`config.mk`:
```
export PLATFORM = asap7
export DESIGN_NAME = pulse_wave_flat
export DESIGN_NICKNAME = d
export VERILOG_FILES = /design/src/rtl/pulse_wave_pkg.sv /design/src/rtl/pulse_wave_if.sv /design/src/rtl/pulse_wave_slew.sv /design/src/rtl/pulse_wave.sv /design/src/flat_wrapper.sv
export SDC_FILE = /design/constraint.sdc
export NUM_CORES = 1
export LEC_CHECK = 0
export ABC_AREA = 0
export BUFFER_PORTS_ARGS = -buffer_cell BUFx2_ASAP7_75t_R
export CAP_MARGIN = 15
export CORE_AREA = 1 1 12.2 15.2
export CORNER = WC
export DETAILED_ROUTE_END_ITERATION = 6
export DIE_AREA = 0 0 13.2 16.2
export HOLD_SLACK_MARGIN = 3.0
export PLACE_DENSITY_LB_ADDON = 0.1
export SETUP_SLACK_MARGIN = 20.0
export SLEW_MARGIN = 25
export SYNTH_ARGS = -nofsm -noshare
export SYNTH_HDL_FRONTEND = slang
export SYNTH_SLANG_ARGS = --single-unit
```
`constraint.sdc`:
```
# times in ps, capacitances in fF
create_clock -name i_clk -period 980 [get_ports i_clk]
set_input_delay 147 -clock i_clk [delete_from_list [all_inputs] [get_ports i_clk]]
set_output_delay 147 -clock i_clk [all_outputs]
set_load 3 [all_outputs]
```
`src/rtl/pulse_wave_pkg.sv`:
```
// pulse_wave shared types: level enum, reset-default helpers and the
// saturating step used by the optional slew limiter.
package pulse_wave_pkg;

    typedef enum logic {
        LVL_LOW  = 1'b0,
        LVL_HIGH = 1'b1
    } level_e;

    // Reset duty: half scale of a w-bit phase ramp.
    function automatic logic [31:0] dflt_duty(input int w);
        return 32'd1 << (w - 1);
    endfunction

    // Reset amplitude: full (w-1)-bit magnitude of a w-bit signed sample.
    function automatic logic [31:0] dflt_amp(input int w);
        return (32'd1 << (w - 1)) - 32'd1;
    endfunction

    // Move cur toward tgt by at most step, landing exactly on tgt.
    function automatic logic signed [31:0] sat_step(
        input logic signed [31:0] cur,
        input logic signed [31:0] tgt,
        input logic signed [31:0] step
    );
        logic signed [31:0] diff;
        diff = tgt - cur;
        if (diff > step) begin
            return cur + step;
        end else if (diff < -step) begin
            return cur - step;
        end else begin
            return tgt;
        end
    endfunction

endpackage

```
`src/rtl/pulse_wave_if.sv`:
```
// pulse_wave sample/config bundle; slave is the generator, master the
// phase source and control side.
interface pulse_wave_if #(
    parameter int PHASE_W = 16,
    parameter int DATA_W  = 16
);
    logic               i_valid;
    logic [PHASE_W-1:0] i_addr;
    logic               i_cfg_we;
    logic [PHASE_W-1:0] i_duty;
    logic [DATA_W-2:0]  i_amp;
    logic               o_valid;
    logic [DATA_W-1:0]  o_data;
    logic               o_wrap;
    logic               o_edge;
    logic               o_cfg_pending;

    modport slave (
        input  i_valid, i_addr, i_cfg_we, i_duty, i_amp,
        output o_valid, o_data, o_wrap, o_edge, o_cfg_pending
    );

    modport master (
        output i_valid, i_addr, i_cfg_we, i_duty, i_amp,
        input  o_valid, o_data, o_wrap, o_edge, o_cfg_pending
    );
endinterface

```
`src/rtl/pulse_wave_slew.sv`:
```
// Target-tracking slew limiter: one bounded step toward the target per
// valid sample, starting from zero after reset.
module pulse_wave_slew
    import pulse_wave_pkg::*;
#(
    parameter int DATA_W    = 16,
    parameter int SLEW_STEP = 1024
) (
    input  logic              i_clk,
    input  logic              i_rst_n,
    input  logic              i_valid,
    input  logic [DATA_W-1:0] i_target,
    output logic [DATA_W-1:0] o_data
);

    logic [DATA_W-1:0] cur_q;
    logic [DATA_W-1:0] cur_d;

    always_comb begin
        cur_d = cur_q;
        if (i_valid) begin
            cur_d = DATA_W'(sat_step(32'(signed'(cur_q)),
                                     32'(signed'(i_target)),
                                     32'(SLEW_STEP)));
        end
    end

    always_ff @(posedge i_clk) begin
        if (!i_rst_n) begin
            cur_q <= '0;
        end else begin
            cur_q <= cur_d;
        end
    end

    assign o_data = cur_q;

endmodule

```
`src/rtl/pulse_wave.sv`:
```
// Pulse/square oscillator with double-buffered duty/amplitude applied at
// phase wrap. Optional output slew limiting under PULSE_WAVE_SLEW_EN.
module pulse_wave
    import pulse_wave_pkg::*;
#(
    parameter int PHASE_W   = 16,
    parameter int DATA_W    = 16,
    parameter int SLEW_STEP = 1024
) (
    input  logic        i_clk,
    input  logic        i_rst_n,
    pulse_wave_if.slave bus
);

    localparam logic [31:0]        DUTY_RST32 = dflt_duty(PHASE_W);
    localparam logic [31:0]        AMP_RST32  = dflt_amp(DATA_W);
    localparam logic [PHASE_W-1:0] DUTY_RST   = DUTY_RST32[PHASE_W-1:0];
    localparam logic [DATA_W-2:0]  AMP_RST    = AMP_RST32[DATA_W-2:0];

    logic [PHASE_W-1:0] duty_q, duty_d;
    logic [DATA_W-2:0]  amp_q, amp_d;
    logic [PHASE_W-1:0] pduty_q, pduty_d;
    logic [DATA_W-2:0]  pamp_q, pamp_d;
    logic               pend_q, pend_d;
    logic [PHASE_W-1:0] prev_q, prev_d;
    logic               started_q, started_d;
    level_e             lvl_q, lvl_d;
    logic               valid_q, valid_d;
    logic               wrap_q, wrap_d;
    logic               edge_q, edge_d;

    logic               wrap_c;
    logic               apply_c;
    logic [PHASE_W-1:0] duty_use;
    logic [DATA_W-2:0]  amp_use;
    level_e             lvl_c;
    logic [DATA_W-1:0]  mag;
    logic [DATA_W-1:0]  target;

    // Pending config lands on the very wrap sample that consumes it.
    always_comb begin
        wrap_c   = !started_q || (bus.i_addr < prev_q);
        apply_c  = bus.i_valid && wrap_c && pend_q;
        duty_use = apply_c ? pduty_q : duty_q;
        amp_use  = apply_c ? pamp_q : amp_q;
        lvl_c    = (bus.i_addr < duty_use) ? LVL_LOW : LVL_HIGH;
        mag      = {1'b0, amp_use};
        target   = (lvl_c == LVL_LOW) ? -mag : mag;
    end

    always_comb begin
        duty_d    = duty_q;
        amp_d     = amp_q;
        pduty_d   = pduty_q;
        pamp_d    = pamp_q;
        pend_d    = pend_q;
        prev_d    = prev_q;
        started_d = started_q;
        lvl_d     = lvl_q;
        valid_d   = bus.i_valid;
        wrap_d    = wrap_q;
        edge_d    = edge_q;
        if (bus.i_valid) begin
            prev_d    = bus.i_addr;
            started_d = 1'b1;
            lvl_d     = lvl_c;
            wrap_d    = wrap_c;
            edge_d    = started_q && (lvl_c != lvl_q);
        end
        if (apply_c) begin
            duty_d = pduty_q;
            amp_d  = pamp_q;
            pend_d = 1'b0;
        end
        // A write racing the wrap stays queued for the next one.
        if (bus.i_cfg_we) begin
            pduty_d = bus.i_duty;
            pamp_d  = bus.i_amp;
            pend_d  = 1'b1;
        end
    end

    always_ff @(posedge i_clk) begin
        if (!i_rst_n) begin
            duty_q    <= DUTY_RST;
            amp_q     <= AMP_RST;
            pduty_q   <= DUTY_RST;
            pamp_q    <= AMP_RST;
            pend_q    <= 1'b0;
            prev_q    <= '0;
            started_q <= 1'b0;
            lvl_q     <= LVL_LOW;
            valid_q   <= 1'b0;
            wrap_q    <= 1'b0;
            edge_q    <= 1'b0;
        end else begin
            duty_q    <= duty_d;
            amp_q     <= amp_d;
            pduty_q   <= pduty_d;
            pamp_q    <= pamp_d;
            pend_q    <= pend_d;
            prev_q    <= prev_d;
            started_q <= started_d;
            lvl_q     <= lvl_d;
            valid_q   <= valid_d;
            wrap_q    <= wrap_d;
            edge_q    <= edge_d;
        end
    end

`ifdef PULSE_WAVE_SLEW_EN
    pulse_wave_slew #(
        .DATA_W    (DATA_W),
        .SLEW_STEP (SLEW_STEP)
    ) u_slew (
        .i_clk    (i_clk),
        .i_rst_n  (i_rst_n),
        .i_valid  (bus.i_valid),
        .i_target (target),
        .o_data   (bus.o_data)
    );
`else
    logic [DATA_W-1:0] data_q, data_d;
    logic              unused_slew;

    assign unused_slew = |SLEW_STEP;

    always_comb begin
        data_d = data_q;
        if (bus.i_valid) begin
            data_d = target;
        end
    end

    always_ff @(posedge i_clk) begin
        if (!i_rst_n) begin
            data_q <= '0;
        end else begin
            data_q <= data_d;
        end
    end

    assign bus.o_data = data_q;
`endif

    assign bus.o_valid       = valid_q;
    assign bus.o_wrap        = wrap_q;
    assign bus.o_edge        = edge_q;
    assign bus.o_cfg_pending = pend_q;

endmodule

```
`src/flat_wrapper.sv`:
```
// flat-port wrapper written by rule: the top's interface ports become plain ports
module pulse_wave_flat import pulse_wave_pkg::*;
#(
    parameter int PHASE_W   = 16,
    parameter int DATA_W    = 16,
    parameter int SLEW_STEP = 1024
)
  (i_clk, i_rst_n, bus_i_valid, bus_i_addr, bus_i_cfg_we, bus_i_duty, bus_i_amp, bus_o_valid, bus_o_data, bus_o_wrap, bus_o_edge, bus_o_cfg_pending);
  pulse_wave_if #(.PHASE_W(PHASE_W), .DATA_W(DATA_W)) bus_i ();
  input  logic i_clk;
  input  logic i_rst_n;
  input wire logic [$bits(bus_i.i_valid)-1:0] bus_i_valid;
  input wire logic [$bits(bus_i.i_addr)-1:0] bus_i_addr;
  input wire logic [$bits(bus_i.i_cfg_we)-1:0] bus_i_cfg_we;
  input wire logic [$bits(bus_i.i_duty)-1:0] bus_i_duty;
  input wire logic [$bits(bus_i.i_amp)-1:0] bus_i_amp;
  output wire logic [$bits(bus_i.o_valid)-1:0] bus_o_valid;
  output wire logic [$bits(bus_i.o_data)-1:0] bus_o_data;
  output wire logic [$bits(bus_i.o_wrap)-1:0] bus_o_wrap;
  output wire logic [$bits(bus_i.o_edge)-1:0] bus_o_edge;
  output wire logic [$bits(bus_i.o_cfg_pending)-1:0] bus_o_cfg_pending;
  assign bus_i.i_valid = bus_i_valid;
  assign bus_i.i_addr = bus_i_addr;
  assign bus_i.i_cfg_we = bus_i_cfg_we;
  assign bus_i.i_duty = bus_i_duty;
  assign bus_i.i_amp = bus_i_amp;
  assign bus_o_valid = bus_i.o_valid;
  assign bus_o_data = bus_i.o_data;
  assign bus_o_wrap = bus_i.o_wrap;
  assign bus_o_edge = bus_i.o_edge;
  assign bus_o_cfg_pending = bus_i.o_cfg_pending;
  pulse_wave #(.PHASE_W(PHASE_W), .DATA_W(DATA_W), .SLEW_STEP(SLEW_STEP)) u_core (.i_clk(i_clk), .i_rst_n(i_rst_n), .bus(bus_i));
endmodule
```
==> results of run 1 <==
==> Yosys cell counts (all sizes together) (3+ instances only) <==
| cell | number | area, um2 |
|---|---|---|
| OA211 | 51 | 5.95 |
| AO221 | 4 | 0.583 |
| NAND2 | 77 | 6.74 |
| AOI21 | 5 | 0.583 |
| AO22 | 5 | 0.656 |
| OR3 | 8 | 0.700 |
| MAJ | 7 | 0.919 |
| NOR2 | 20 | 1.75 |
| BUF | 85 | 6.62 |
| OR4 | 10 | 1.02 |
| XOR2 | 9 | 1.47 |
| AND3 | 34 | 2.97 |
| OR2 | 28 | 2.45 |
| AND2 | 14 | 1.22 |
| INV | 60 | 2.62 |
| AO21 | 48 | 4.20 |
| DFFHQN | 100 | 29.2 |
| AOI211 | 4 | 0.700 |
| AND4 | 28 | 2.86 |
| NOR3 | 6 | 0.962 |
| OA222 | 3 | 0.525 |
| OA31 | 28 | 6.12 |
| OA21 | 30 | 3.06 |
==> cell type report <==
| cell class | count | area, um2 | share of cell area [%] |
|---|---|---|---|
| flip-flops and latches | 100 | 29.2 | 31.7 |
| well taps | 104 | 3.03 | 3.30 |
| multi-input cells | 432 | 47.4 | 51.6 |
| clock buffers | 14 | 2.74 | 2.98 |
| clock inverters | 2 | 0.437 | 0.476 |
| repair buffers | 83 | 6.46 | 7.02 |
| inverters | 60 | 2.68 | 2.92 |
==> power by group through the flow <==
stage | combinational [uW] | sequential, uW | clock [uW]
after floorplan | 44.5 | 109 | 0
after global placement | 49.2 | 110 | 0
after detailed placement | 50.1 | 110 | 0
after CTS | 50.2 | 106 | 81.8
after global routing | 52.4 | 106 | 84.5
final | 50.1 | 106 | 80.9
==> kinds of logic (layout without fill, tap and decap cells) <==
| kind of cell | Yosys count | after routing |
|---|---|---|
| AND/OR/NAND/NOR | 228 | 228 |
| buffers and inverters | 145 | 159 |
| flip-flops | 100 | 100 |
| adder cells (fa/ha/maj) | 7 | 7 |
| XOR/XNOR | 11 | 11 |
| AO/OA/AOI/OAI | 186 | 186 |
==> routing by layer <==
| layer | vias to the layer above | GRT usage, % |
|---|---|---|
| M7 | - | 0 |
| M6 | 0 | 0 |
| M5 | 0 | 2.93 |
| M4 | 46 | 2.21 |
| M3 | 298 | 18.9 |
| M2 | 3153 | 19.9 |
| M1 | 2346 | - |
==> worst reg2reg max path, stage delays in order (launching register included) <==
cell	delay, ps
DFFHQNx1_ASAP7_75t_R	111
XOR2x1_ASAP7_75t_R	53
AND5x1_ASAP7_75t_R	40
OA211x2_ASAP7_75t_R	64
NOR3x1_ASAP7_75t_R	30
BUFx5_ASAP7_75t_R	68
AOI211x1_ASAP7_75t_R	72
OR4x1_ASAP7_75t_R	67
OR4x1_ASAP7_75t_R	66
OR4x1_ASAP7_75t_R	66
AOI21x1_ASAP7_75t_R	23
BUFx3_ASAP7_75t_R	60
OA31x2_ASAP7_75t_R	68
OA31x2_ASAP7_75t_R	37
==> stage by stage <==
step                      utilization (%)  total power [uW]  area, um2
after floorplan                         -               154       85.8
after global placement               56.6               159       88.4
after detailed placement             56.8               160       88.8
after CTS                            58.9               238       92.0
after global routing                 58.9               243       92.0
final                                58.9               237       92.0
==> path summary, 6_finish.rpt <==
check                                       endpoint  slack (ps)  depth (start not counted)
worst max-delay path            u_core.bus.o_data[7]         133                         13
worst min-delay path               u_core.pduty_q[1]          91                          2
worst max register to register  u_core.bus.o_data[7]         133                         13
worst min register to register     u_core.pamp_q[13]          98                          2
==> sequential cells by signal (all words and copies together), names as in the netlist, 15 cells and up <==
signal / flops
u_core.bus.o_data: 16
u_core.duty_q: 16
u_core.pduty_q: 16
u_core.prev_q: 16
u_core.amp_q: 15
u_core.pamp_q: 15
==> metrics.txt, run 1 <==
# TYPE chip_impl_metric gauge
chip_impl_metric{name="dp_worst_setup_slack",unit="ps"} 57.6
chip_impl_metric{name="m2_length",unit="um"} 620
chip_impl_metric{name="p_switching",unit="uW"} 61.7
chip_impl_metric{name="hpwl",unit="mm"} 1.13
chip_impl_metric{name="share_seq_of_total_power",unit="%"} 44.7
chip_impl_metric{name="finalWeightedCongestion",unit=""} 0.542
chip_impl_metric{name="report.final.slew_viol_count",unit=""} 0
chip_impl_metric{name="whs",unit="ps"} 91.3
chip_impl_info{name="cts_root_buffer",value="BUFx4_ASAP7_75t_R"} 1
chip_impl_metric{name="dieWidth",unit="um"} 13.2
chip_impl_metric{name="post_drt_via_cell_ratio",unit=""} 7.35
chip_impl_metric{name="synth_adder_area_share",unit="%"} 1.07
chip_impl_metric{name="report.final.hold_viol_count",unit=""} 0
chip_impl_metric{name="worstPathBufferInverterCount",unit=""} 2
chip_impl_metric{name="global_route_wire_length_before_repair",unit="mm"} 2.55
chip_impl_info{name="most_instantiated_flip_flop_cell_in_the_synthesis_netlist",value="DFFHQNx1_ASAP7_75t_R"} 1
chip_impl_metric{name="post-route-drc-count",unit=""} 0
chip_impl_metric{name="port-buffer-count",unit=""} 70
chip_impl_info{name="cts_tree",value="built"} 1
chip_impl_metric{name="syn-cell-area",unit="um2"} 85.8
chip_impl_metric{name="synth_simple_gate_area_share",unit="%"} 24.5
chip_impl_metric{name="switching_share",unit="%"} 26.0
chip_impl_info{name="crit_slowest_cell",value="DFFHQNx1_ASAP7_75t_R"} 1
chip_impl_metric{name="clkLatencyLatePin",unit="ps"} 98
chip_impl_metric{name="dp.cells",unit=""} 779
chip_impl_metric{name="final_critical_path_setup_slack",unit="ps"} 133
chip_impl_metric{name="htreeDepth",unit=""} 3
chip_impl_metric{name="overflow",unit=""} 0
chip_impl_info{name="mostFrequentLayoutCell",value="DFFHQNx1_ASAP7_75t_R"} 1
chip_impl_metric{name="vias",unit=""} 5843
chip_impl_metric{name="finalSetupViolCount",unit=""} 0
chip_impl_metric{name="finalSetupTns",unit="ps"} 0
chip_impl_metric{name="fillCellCount",unit=""} 843
chip_impl_metric{name="synth.avg_cell_area",unit="um2"} 0.127
chip_impl_info{name="worst_setup_path_startpoint",value="u_core.prev_q[15]"} 1
chip_impl_metric{name="slew_headroom",unit="%"} 26.7
chip_impl_metric{name="tightestPinTransition",unit="ps"} 234
chip_impl_info{name="timing.critical_path.cells",value="XOR2x1 -> AND5x1 -> OA211x2 -> NOR3x1 -> BUFx5 -> AOI211x1 -> OR4x1 -> OR4x1 -> OR4x1 -> AOI21x1 -> BUFx3 -> OA31x2 -> OA31x2"} 1
chip_impl_metric{name="vertical_die_dimension",unit="um"} 16.2
chip_impl_metric{name="grtUsageTotal",unit="%"} 9.04
chip_impl_metric{name="antenna_fix_cells",unit=""} 0
chip_impl_metric{name="grt_start_max_net_pins",unit=""} 59
chip_impl_metric{name="first_pass_iters",unit=""} 4
chip_impl_info{name="timing_worst_setup_path_type",value="flop to flop"} 1
chip_impl_metric{name="power-per-cell-area",unit="nW/um2"} 2570
chip_impl_metric{name="number_of_global_route_vias_before_repair",unit=""} 5517
chip_impl_metric{name="final_cell_count_no_fill",unit=""} 795
chip_impl_info{name="run_status",value="complete, no violations"} 1
chip_impl_metric{name="layout_cell_share_with_drive_strength_beyond_1",unit="%"} 40.1
chip_impl_metric{name="yosysUniqueCellTypes",unit=""} 36
chip_impl_metric{name="cts_hold_buffers",unit=""} 0
chip_impl_metric{name="area_growth",unit="%"} 7.12
chip_impl_metric{name="cts_buffers",unit=""} 9
chip_impl_metric{name="detail-route-antenna-nets",unit=""} 0
chip_impl_metric{name="area_fraction_in_compound_gates_after_synthesis",unit="%"} 27.6
chip_impl_info{name="timing.critical_path.mode_cell",value="OR4x1_ASAP7_75t_R"} 1
chip_impl_metric{name="finalWirelength",unit="mm"} 1.57
chip_impl_metric{name="min_period_over_period",unit="%"} 86.4
chip_impl_metric{name="syn_nets",unit=""} 728
chip_impl_metric{name="synth-seq-cells",unit=""} 100
chip_impl_info{name="setup_repair_after_global_routing_missed_its_margin",value="false"} 1
chip_impl_metric{name="boundaryPins",unit=""} 71
chip_impl_metric{name="cts_resized",unit=""} 0
chip_impl_metric{name="critical_path_required",unit="ps"} 1055
chip_impl_metric{name="worst_ep_arrival_time",unit="ps"} 922
chip_impl_metric{name="crit_fanout",unit=""} 42
chip_impl_info{name="holdCritPathClass",value="input port to flop"} 1
chip_impl_metric{name="clkPwrFrac",unit="%"} 34.2
chip_impl_metric{name="nets",unit=""} 737
chip_impl_metric{name="core",unit="um2"} 156
chip_impl_metric{name="ys.warnings.count",unit=""} 1
chip_impl_metric{name="yosys.area_share.xor_xnor",unit="%"} 2.09
chip_impl_metric{name="seq_area_frac_synth",unit="%"} 34.0
chip_impl_metric{name="combinationalPowerShare",unit="%"} 21.2
chip_impl_metric{name="path_clk_slew",unit="ps"} 47
chip_impl_metric{name="routed_length_per_instance",unit="um"} 1.98
chip_impl_metric{name="m3WireLength",unit="um"} 790
chip_impl_metric{name="critPathMaxStageDelay",unit="ps"} 111
chip_impl_metric{name="total_length_of_routed_m4_wires",unit="um"} 114
chip_impl_metric{name="placementRows",unit=""} 52
chip_impl_metric{name="cts.path.max_buffers",unit=""} 2
chip_impl_metric{name="irDropWorstVdd",unit="mV"} 1.48
chip_impl_metric{name="layout_min_cycle_time",unit="ps"} 847
chip_impl_info{name="crit_family",value="simple AND/OR/NAND/NOR gates"} 1
chip_impl_metric{name="floorplan.initialDensity",unit="%"} 55.0
chip_impl_metric{name="drv.max_cap_violation_count",unit=""} 0
chip_impl_metric{name="die_area",unit="um2"} 214
chip_impl_info{name="final_cell_mix",value="DFFHQNx1_ASAP7_75t_R, NAND2x1_ASAP7_75t_R, BUFx2_ASAP7_75t_R"} 1
chip_impl_metric{name="final_setup_skew",unit="ps"} 7.99
chip_impl_metric{name="total_leakage_power",unit="uW"} 1.03
chip_impl_metric{name="postSynthCellCount",unit=""} 677
chip_impl_info{name="routed.top_layer",value="M5"} 1
chip_impl_metric{name="drt-initial-drc-count",unit=""} 98
chip_impl_metric{name="fmax",unit="MHz"} 1180
chip_impl_info{name="hold_path.startpoint",value="bus_i_duty[1]"} 1
chip_impl_info{name="synth_comb_area_leader",value="compound AO/OA/AOI/OAI gates"} 1
chip_impl_metric{name="synthArstFlopShare",unit="%"} 0
chip_impl_info{name="rr_startpoint",value="u_core.prev_q[15]"} 1
chip_impl_info{name="crit_path_start_kind",value="flop"} 1
chip_impl_info{name="end_kind",value="flop"} 1
chip_impl_metric{name="cts_setup_buffers",unit=""} 0
chip_impl_metric{name="tritoncts_num_sinks",unit=""} 100
chip_impl_metric{name="internal-power",unit="uW"} 174
(Power assumes the default switching activity.)
==> run 2, diff against run 1 <==
- CORE_AREA: 1 1 12.2 15.2 -> 1 1 11.8 14.7
- DIE_AREA: 0 0 13.2 16.2 -> 0 0 12.8 15.7
==> run 2 against run 1 <==
Net effect:
- sequential share of layout area grew 0.42 points
- combinational power shrank 0.8%
- register-to-register slack gained 3 ps
- global-route usage grew 0.54 points
- via count shrank 0.26%
- maximum frequency grew 0.30%
- highest routed layer unchanged
==> metrics.txt, run 2 (synthesis results as in run 1) <==
# TYPE chip_impl_metric gauge
chip_impl_info{name="run_status",value="complete, no violations"} 1
chip_impl_metric{name="grt_start_max_net_pins",unit=""} 45
chip_impl_metric{name="routed_length_per_instance",unit="um"} 1.97
chip_impl_metric{name="tritoncts_num_sinks",unit=""} 100
chip_impl_info{name="end_kind",value="flop"} 1
chip_impl_metric{name="vertical_die_dimension",unit="um"} 15.7
chip_impl_metric{name="report.final.slew_viol_count",unit=""} 0
chip_impl_metric{name="boundaryPins",unit=""} 71
chip_impl_metric{name="floorplan.initialDensity",unit="%"} 59.2
chip_impl_metric{name="finalWeightedCongestion",unit=""} 0.556
chip_impl_info{name="holdCritPathClass",value="input port to flop"} 1
chip_impl_info{name="crit_path_start_kind",value="flop"} 1
chip_impl_metric{name="placementRows",unit=""} 50
chip_impl_metric{name="tightestPinTransition",unit="ps"} 199
chip_impl_metric{name="final_cell_count_no_fill",unit=""} 790
chip_impl_metric{name="whs",unit="ps"} 89.8
chip_impl_metric{name="m2_length",unit="um"} 601
chip_impl_metric{name="nets",unit=""} 736
chip_impl_metric{name="fillCellCount",unit=""} 787
chip_impl_metric{name="setup.reg_to_reg.worst_slack",unit="ps"} 136
chip_impl_info{name="timing_worst_setup_path_type",value="flop to flop"} 1
chip_impl_metric{name="m3WireLength",unit="um"} 787
chip_impl_metric{name="detail-route-antenna-nets",unit=""} 0
chip_impl_info{name="crit_family",value="simple AND/OR/NAND/NOR gates"} 1
chip_impl_metric{name="dp_worst_setup_slack",unit="ps"} 60.2
chip_impl_metric{name="finalInstanceArea",unit="um2"} 90.7
chip_impl_metric{name="dpl-instance-area",unit="um2"} 88.3
chip_impl_metric{name="critical_path_required",unit="ps"} 1058
chip_impl_metric{name="worstPathBufferInverterCount",unit=""} 2
chip_impl_metric{name="cts_hold_buffers",unit=""} 0
chip_impl_metric{name="finalWirelength",unit="mm"} 1.56
chip_impl_info{name="cts_root_buffer",value="BUFx4_ASAP7_75t_R"} 1
chip_impl_info{name="timing.critical_path.cells",value="XOR2x1 -> AND5x1 -> OA211x2 -> NOR3x1 -> BUFx5 -> AOI211x1 -> OR4x1 -> OR4x1 -> OR4x1 -> AOI21x1 -> BUFx3 -> OA31x2 -> OA31x2"} 1
chip_impl_metric{name="fmax",unit="MHz"} 1180
chip_impl_metric{name="total_length_of_routed_m4_wires",unit="um"} 118
chip_impl_metric{name="critPathMaxStageDelay",unit="ps"} 110
chip_impl_metric{name="cts_buffers",unit=""} 9
chip_impl_metric{name="hpwl",unit="mm"} 1.12
chip_impl_metric{name="drt-initial-drc-count",unit=""} 134
chip_impl_info{name="timing.critical_path.mode_cell",value="OR4x1_ASAP7_75t_R"} 1
chip_impl_metric{name="overflow",unit=""} 0
chip_impl_metric{name="total_leakage_power",unit="uW"} 1.00
chip_impl_metric{name="antenna_fix_cells",unit=""} 0
chip_impl_metric{name="die_area",unit="um2"} 201
chip_impl_metric{name="final_setup_skew",unit="ps"} 7.37
chip_impl_metric{name="number_of_global_route_vias_before_repair",unit=""} 5518
chip_impl_metric{name="layout_cell_share_with_drive_strength_beyond_1",unit="%"} 40.0
chip_impl_metric{name="core",unit="um2"} 145
chip_impl_info{name="cts_tree",value="built"} 1
chip_impl_metric{name="drv.max_cap_violation_count",unit=""} 0
chip_impl_metric{name="cts_setup_buffers",unit=""} 0
chip_impl_metric{name="grtUsageTotal",unit="%"} 9.58
chip_impl_metric{name="layout_min_cycle_time",unit="ps"} 844
chip_impl_metric{name="area_growth",unit="%"} 5.71
chip_impl_metric{name="post-route-drc-count",unit=""} 0
chip_impl_metric{name="report.final.hold_viol_count",unit=""} 0
chip_impl_metric{name="power-per-cell-area",unit="nW/um2"} 2380
chip_impl_metric{name="port-buffer-count",unit=""} 70
chip_impl_metric{name="irDropWorstVdd",unit="mV"} 1.35
chip_impl_metric{name="dp.cells",unit=""} 774
chip_impl_info{name="crit_slowest_cell",value="DFFHQNx1_ASAP7_75t_R"} 1
chip_impl_metric{name="finalSetupViolCount",unit=""} 0
chip_impl_metric{name="cts_resized",unit=""} 0
chip_impl_metric{name="cts.path.max_buffers",unit=""} 2
chip_impl_metric{name="final_critical_path_setup_slack",unit="ps"} 136
chip_impl_metric{name="min_period_over_period",unit="%"} 86.1
chip_impl_metric{name="vias",unit=""} 5828
chip_impl_metric{name="post_drt_via_cell_ratio",unit=""} 7.38
chip_impl_metric{name="dieWidth",unit="um"} 12.8
chip_impl_metric{name="finalSetupTns",unit="ps"} 0
chip_impl_info{name="setup_repair_after_global_routing_missed_its_margin",value="false"} 1
chip_impl_metric{name="crit_fanout",unit=""} 42
chip_impl_info{name="mostFrequentLayoutCell",value="DFFHQNx1_ASAP7_75t_R"} 1
chip_impl_metric{name="first_pass_iters",unit=""} 4
chip_impl_info{name="final_cell_mix",value="DFFHQNx1_ASAP7_75t_R, NAND2x1_ASAP7_75t_R, BUFx2_ASAP7_75t_R"} 1
chip_impl_metric{name="worst_ep_arrival_time",unit="ps"} 922
chip_impl_metric{name="htreeDepth",unit=""} 3
chip_impl_metric{name="clkLatencyLatePin",unit="ps"} 99
chip_impl_metric{name="slew_headroom",unit="%"} 37.8
chip_impl_metric{name="global_route_wire_length_before_repair",unit="mm"} 2.53
chip_impl_metric{name="path_clk_slew",unit="ps"} 48
==> run 2: path summary, 6_finish.rpt <==
path / from / end / depth (start not counted)
worst max register to register: u_core.prev_q[15] / u_core.bus.o_data[9] / 13
worst min register to register: u_core.pamp_q[14] / u_core.pamp_q[14] / 2
worst max-delay path: u_core.prev_q[15] / u_core.bus.o_data[9] / 13
worst min-delay path: bus_i_duty[4] / u_core.pduty_q[4] / 2
==> run 2: where the power goes <==
part / switching, uW / internal, uW / total (uW)
Clock: 35.3 / 25.7 / 61.0
Combinational: 23.7 / 25.4 / 49.7
Sequential: 4.05 / 101 / 106
Total: 63.0 / 152 / 216
==> run 2: cell type report <==
| type | count | area (um2) | share of cell area (%) |
|---|---|---|---|
| Tap cell | 100 | 2.92 | 3.21 |
| Inverter | 60 | 2.68 | 2.96 |
| Clock inverter | 5 | 0.991 | 1.09 |
| Clock buffer | 11 | 1.47 | 1.62 |
| Sequential cell | 100 | 29.2 | 32.1 |
| Timing Repair Buffer | 82 | 6.08 | 6.70 |
| Multi-Input combinational cell | 432 | 47.4 | 52.3 |
==> run 2: through the flow <==
step                      total power (uW)  util, %
after floorplan                        154        -
after global placement                 158     60.9
after detailed placement               159     60.9
after CTS                              218     62.6
after global routing                   223     62.6
final                                  216     62.6
==> run 2: metal layers <==
| layer | global-route usage (%) | part of all wire [%] | up-vias |
|---|---|---|---|
| M3 | 19.9 | 51 | 270 |
| M2 | 20.9 | 39 | 3168 |
| M4 | 2.44 | 7.6 | 47 |
| M6 | 0 | 0 | 0 |
| M5 | 3.23 | 3.3 | 0 |
| M1 | - | - | 2343 |
| M7 | 0 | 0 | - |
==> run 3, diff against run 2 <==
- CORE_AREA: 1 1 11.8 14.7 -> 1 1 11.5 14.3
- DIE_AREA: 0 0 12.8 15.7 -> 0 0 12.5 15.3
- clock period: 980 -> 1000 ps (I/O delays scaled with it)
==> run 3 against run 2 <==
Net effect:
- combinational power down 1%
- clock power down 19%
- sequential share of layout area up 0.11 points
- cell count down 0.25%
- critical path type unchanged
==> metrics.txt, run 3 (synthesis results as in run 1) <==
# TYPE chip_impl_metric gauge
chip_impl_metric{name="nets",unit=""} 738
chip_impl_metric{name="whs",unit="ps"} 93.6
chip_impl_metric{name="crit_fanout",unit=""} 30
chip_impl_info{name="holdCritPathClass",value="input port to flop"} 1
chip_impl_info{name="cts_tree",value="built"} 1
chip_impl_metric{name="vertical_die_dimension",unit="um"} 15.3
chip_impl_metric{name="critical_path_required",unit="ps"} 1075
chip_impl_info{name="timing.critical_path.cells",value="XOR2x2 -> OA211x2 -> OA211x2 -> OAI21x1 -> BUFx2 -> AND3x1 -> NOR3x1 -> OR3x1 -> OR4x1 -> AOI21x1 -> BUFx2 -> OA31x2 -> OA31x2"} 1
chip_impl_metric{name="cts_resized",unit=""} 0
chip_impl_metric{name="power-per-cell-area",unit="nW/um2"} 2240
chip_impl_info{name="mostFrequentLayoutCell",value="DFFHQNx1_ASAP7_75t_R"} 1
chip_impl_metric{name="path_clk_slew",unit="ps"} 47
chip_impl_info{name="cts_root_buffer",value="BUFx4_ASAP7_75t_R"} 1
chip_impl_metric{name="cts_setup_buffers",unit=""} 0
chip_impl_metric{name="routed_length_per_instance",unit="um"} 1.96
chip_impl_info{name="final_cell_mix",value="DFFHQNx1_ASAP7_75t_R, BUFx2_ASAP7_75t_R, NAND2x1_ASAP7_75t_R"} 1
chip_impl_metric{name="worst_ep_arrival_time",unit="ps"} 946
chip_impl_info{name="crit_path_start_kind",value="flop"} 1
chip_impl_metric{name="placementRows",unit=""} 48
chip_impl_metric{name="area_growth",unit="%"} 5.35
chip_impl_metric{name="boundaryPins",unit=""} 71
chip_impl_info{name="run_status",value="complete, no violations"} 1
chip_impl_metric{name="die_area",unit="um2"} 191
chip_impl_metric{name="post-route-drc-count",unit=""} 0
chip_impl_metric{name="final_setup_skew",unit="ps"} 8.14
chip_impl_metric{name="antenna_fix_cells",unit=""} 0
chip_impl_metric{name="cts.path.max_buffers",unit=""} 2
chip_impl_metric{name="fmax",unit="MHz"} 1150
chip_impl_metric{name="htreeDepth",unit=""} 3
chip_impl_metric{name="drt-initial-drc-count",unit=""} 143
chip_impl_metric{name="global_route_wire_length_before_repair",unit="mm"} 2.51
chip_impl_metric{name="report.final.slew_viol_count",unit=""} 0
chip_impl_metric{name="finalWirelength",unit="mm"} 1.54
chip_impl_info{name="timing_worst_setup_path_type",value="flop to flop"} 1
chip_impl_metric{name="hpwl",unit="mm"} 1.11
chip_impl_metric{name="irDropWorstVdd",unit="mV"} 1.18
chip_impl_metric{name="tritoncts_num_sinks",unit=""} 100
chip_impl_metric{name="report.final.hold_viol_count",unit=""} 0
chip_impl_metric{name="final-seq-area",unit="um2"} 29.2
chip_impl_metric{name="first_pass_iters",unit=""} 4
chip_impl_metric{name="post_drt_via_cell_ratio",unit=""} 7.46
chip_impl_metric{name="layout_cell_share_with_drive_strength_beyond_1",unit="%"} 40.2
chip_impl_metric{name="layout_min_cycle_time",unit="ps"} 871
chip_impl_metric{name="number_of_global_route_vias_before_repair",unit=""} 5571
chip_impl_metric{name="drv.max_cap_violation_count",unit=""} 0
chip_impl_metric{name="dp_worst_setup_slack",unit="ps"} 52.6
chip_impl_info{name="crit_slowest_cell",value="DFFHQNx1_ASAP7_75t_R"} 1
chip_impl_metric{name="grtUsageTotal",unit="%"} 10.0
chip_impl_metric{name="overflow",unit=""} 0
chip_impl_metric{name="detail-route-antenna-nets",unit=""} 0
chip_impl_metric{name="fillCellCount",unit=""} 738
chip_impl_metric{name="clkLatencyLatePin",unit="ps"} 99
chip_impl_metric{name="slew_headroom",unit="%"} 38.2
chip_impl_metric{name="cts_hold_buffers",unit=""} 0
chip_impl_metric{name="critPathMaxStageDelay",unit="ps"} 107
chip_impl_metric{name="tightestPinTransition",unit="ps"} 198
chip_impl_metric{name="report.power.total",unit="uW"} 202
chip_impl_metric{name="final_critical_path_setup_slack",unit="ps"} 129
chip_impl_metric{name="cts_buffers",unit=""} 9
chip_impl_metric{name="finalWeightedCongestion",unit=""} 0.557
chip_impl_metric{name="min_period_over_period",unit="%"} 87.1
chip_impl_metric{name="grt_start_max_net_pins",unit=""} 59
chip_impl_info{name="setup_repair_after_global_routing_missed_its_margin",value="false"} 1
chip_impl_metric{name="footprint_of_the_multi_input_gates",unit="um2"} 47.4
chip_impl_metric{name="port-buffer-count",unit=""} 70
chip_impl_metric{name="setup.reg_to_reg.worst_slack",unit="ps"} 129
chip_impl_metric{name="dieWidth",unit="um"} 12.5
chip_impl_metric{name="finalSetupTns",unit="ps"} 0
chip_impl_metric{name="total_leakage_power",unit="uW"} 1.00
chip_impl_metric{name="floorplan.initialDensity",unit="%"} 63.6
chip_impl_info{name="end_kind",value="flop"} 1
chip_impl_metric{name="core",unit="um2"} 135
chip_impl_metric{name="finalSetupViolCount",unit=""} 0
chip_impl_metric{name="vias",unit=""} 5877
## run 3: cell types whose count changed in the layout (fill, tap and decap cells not counted), sizes merged
cell / before / now
INV: 63 / 65
BUF: 93 / 94
CKINVDC: 2 / 1
## run 3: cell type report
cell class | instances | share of cell area, %
inverters | 60 | 2.97
repair buffers | 84 | 7.27
clock inverters | 6 | 0.871
clock buffers | 10 | 1.10
well taps | 96 | 3.10
flip-flops and latches | 100 | 32.2
multi-input cells | 432 | 52.5
## run 3: metal layers
metal,wire length (um),up-vias,GRT usage (%),share of wire (%)
M7,0,-,0,0
M6,0,0,0,0
M5,49,0,3.36,3.2
M4,135,47,2.75,8.8
M3,758,286,20.4,49
M2,598,3197,22.3,39
M1,-,2347,-,-
## run 3: power breakdown
| part | total, uW | switching (uW) | internal, uW |
|---|---|---|---|
| registers | 104 | 4.01 | 99.3 |
| logic | 49.1 | 23.3 | 25.2 |
| clock network | 49.5 | 32.9 | 16.5 |
## run 3: path summary, 6_finish.rpt
kind                                        from                    to  cells after the start
worst max register to register  u_core.prev_q[7]  u_core.bus.o_data[9]                     13
worst max-delay path            u_core.prev_q[7]  u_core.bus.o_data[9]                     13
worst min register to register  u_core.duty_q[8]      u_core.duty_q[8]                      1
worst min-delay path               bus_i_duty[0]     u_core.pduty_q[0]                      2
## run 3: per-stage QoR
stage	instance area, um2	instances	util, %
after global routing	90.4	788	67.0
after CTS	90.4	788	67.0
final	90.4	788	67.0
after detailed placement	88.7	772	65.6
after global placement	88.2	770	65.3
after floorplan	85.8	677	-
## run 3: worst max-delay path: cells and delay by family (launching register included)
kind                   cells  cell delay, ps
buffers and inverters      2             172
flip-flops                 1             107
XOR/XNOR                   1              50
AND/OR/NAND/NOR            4             237
AO/OA/AOI/OAI              6             278
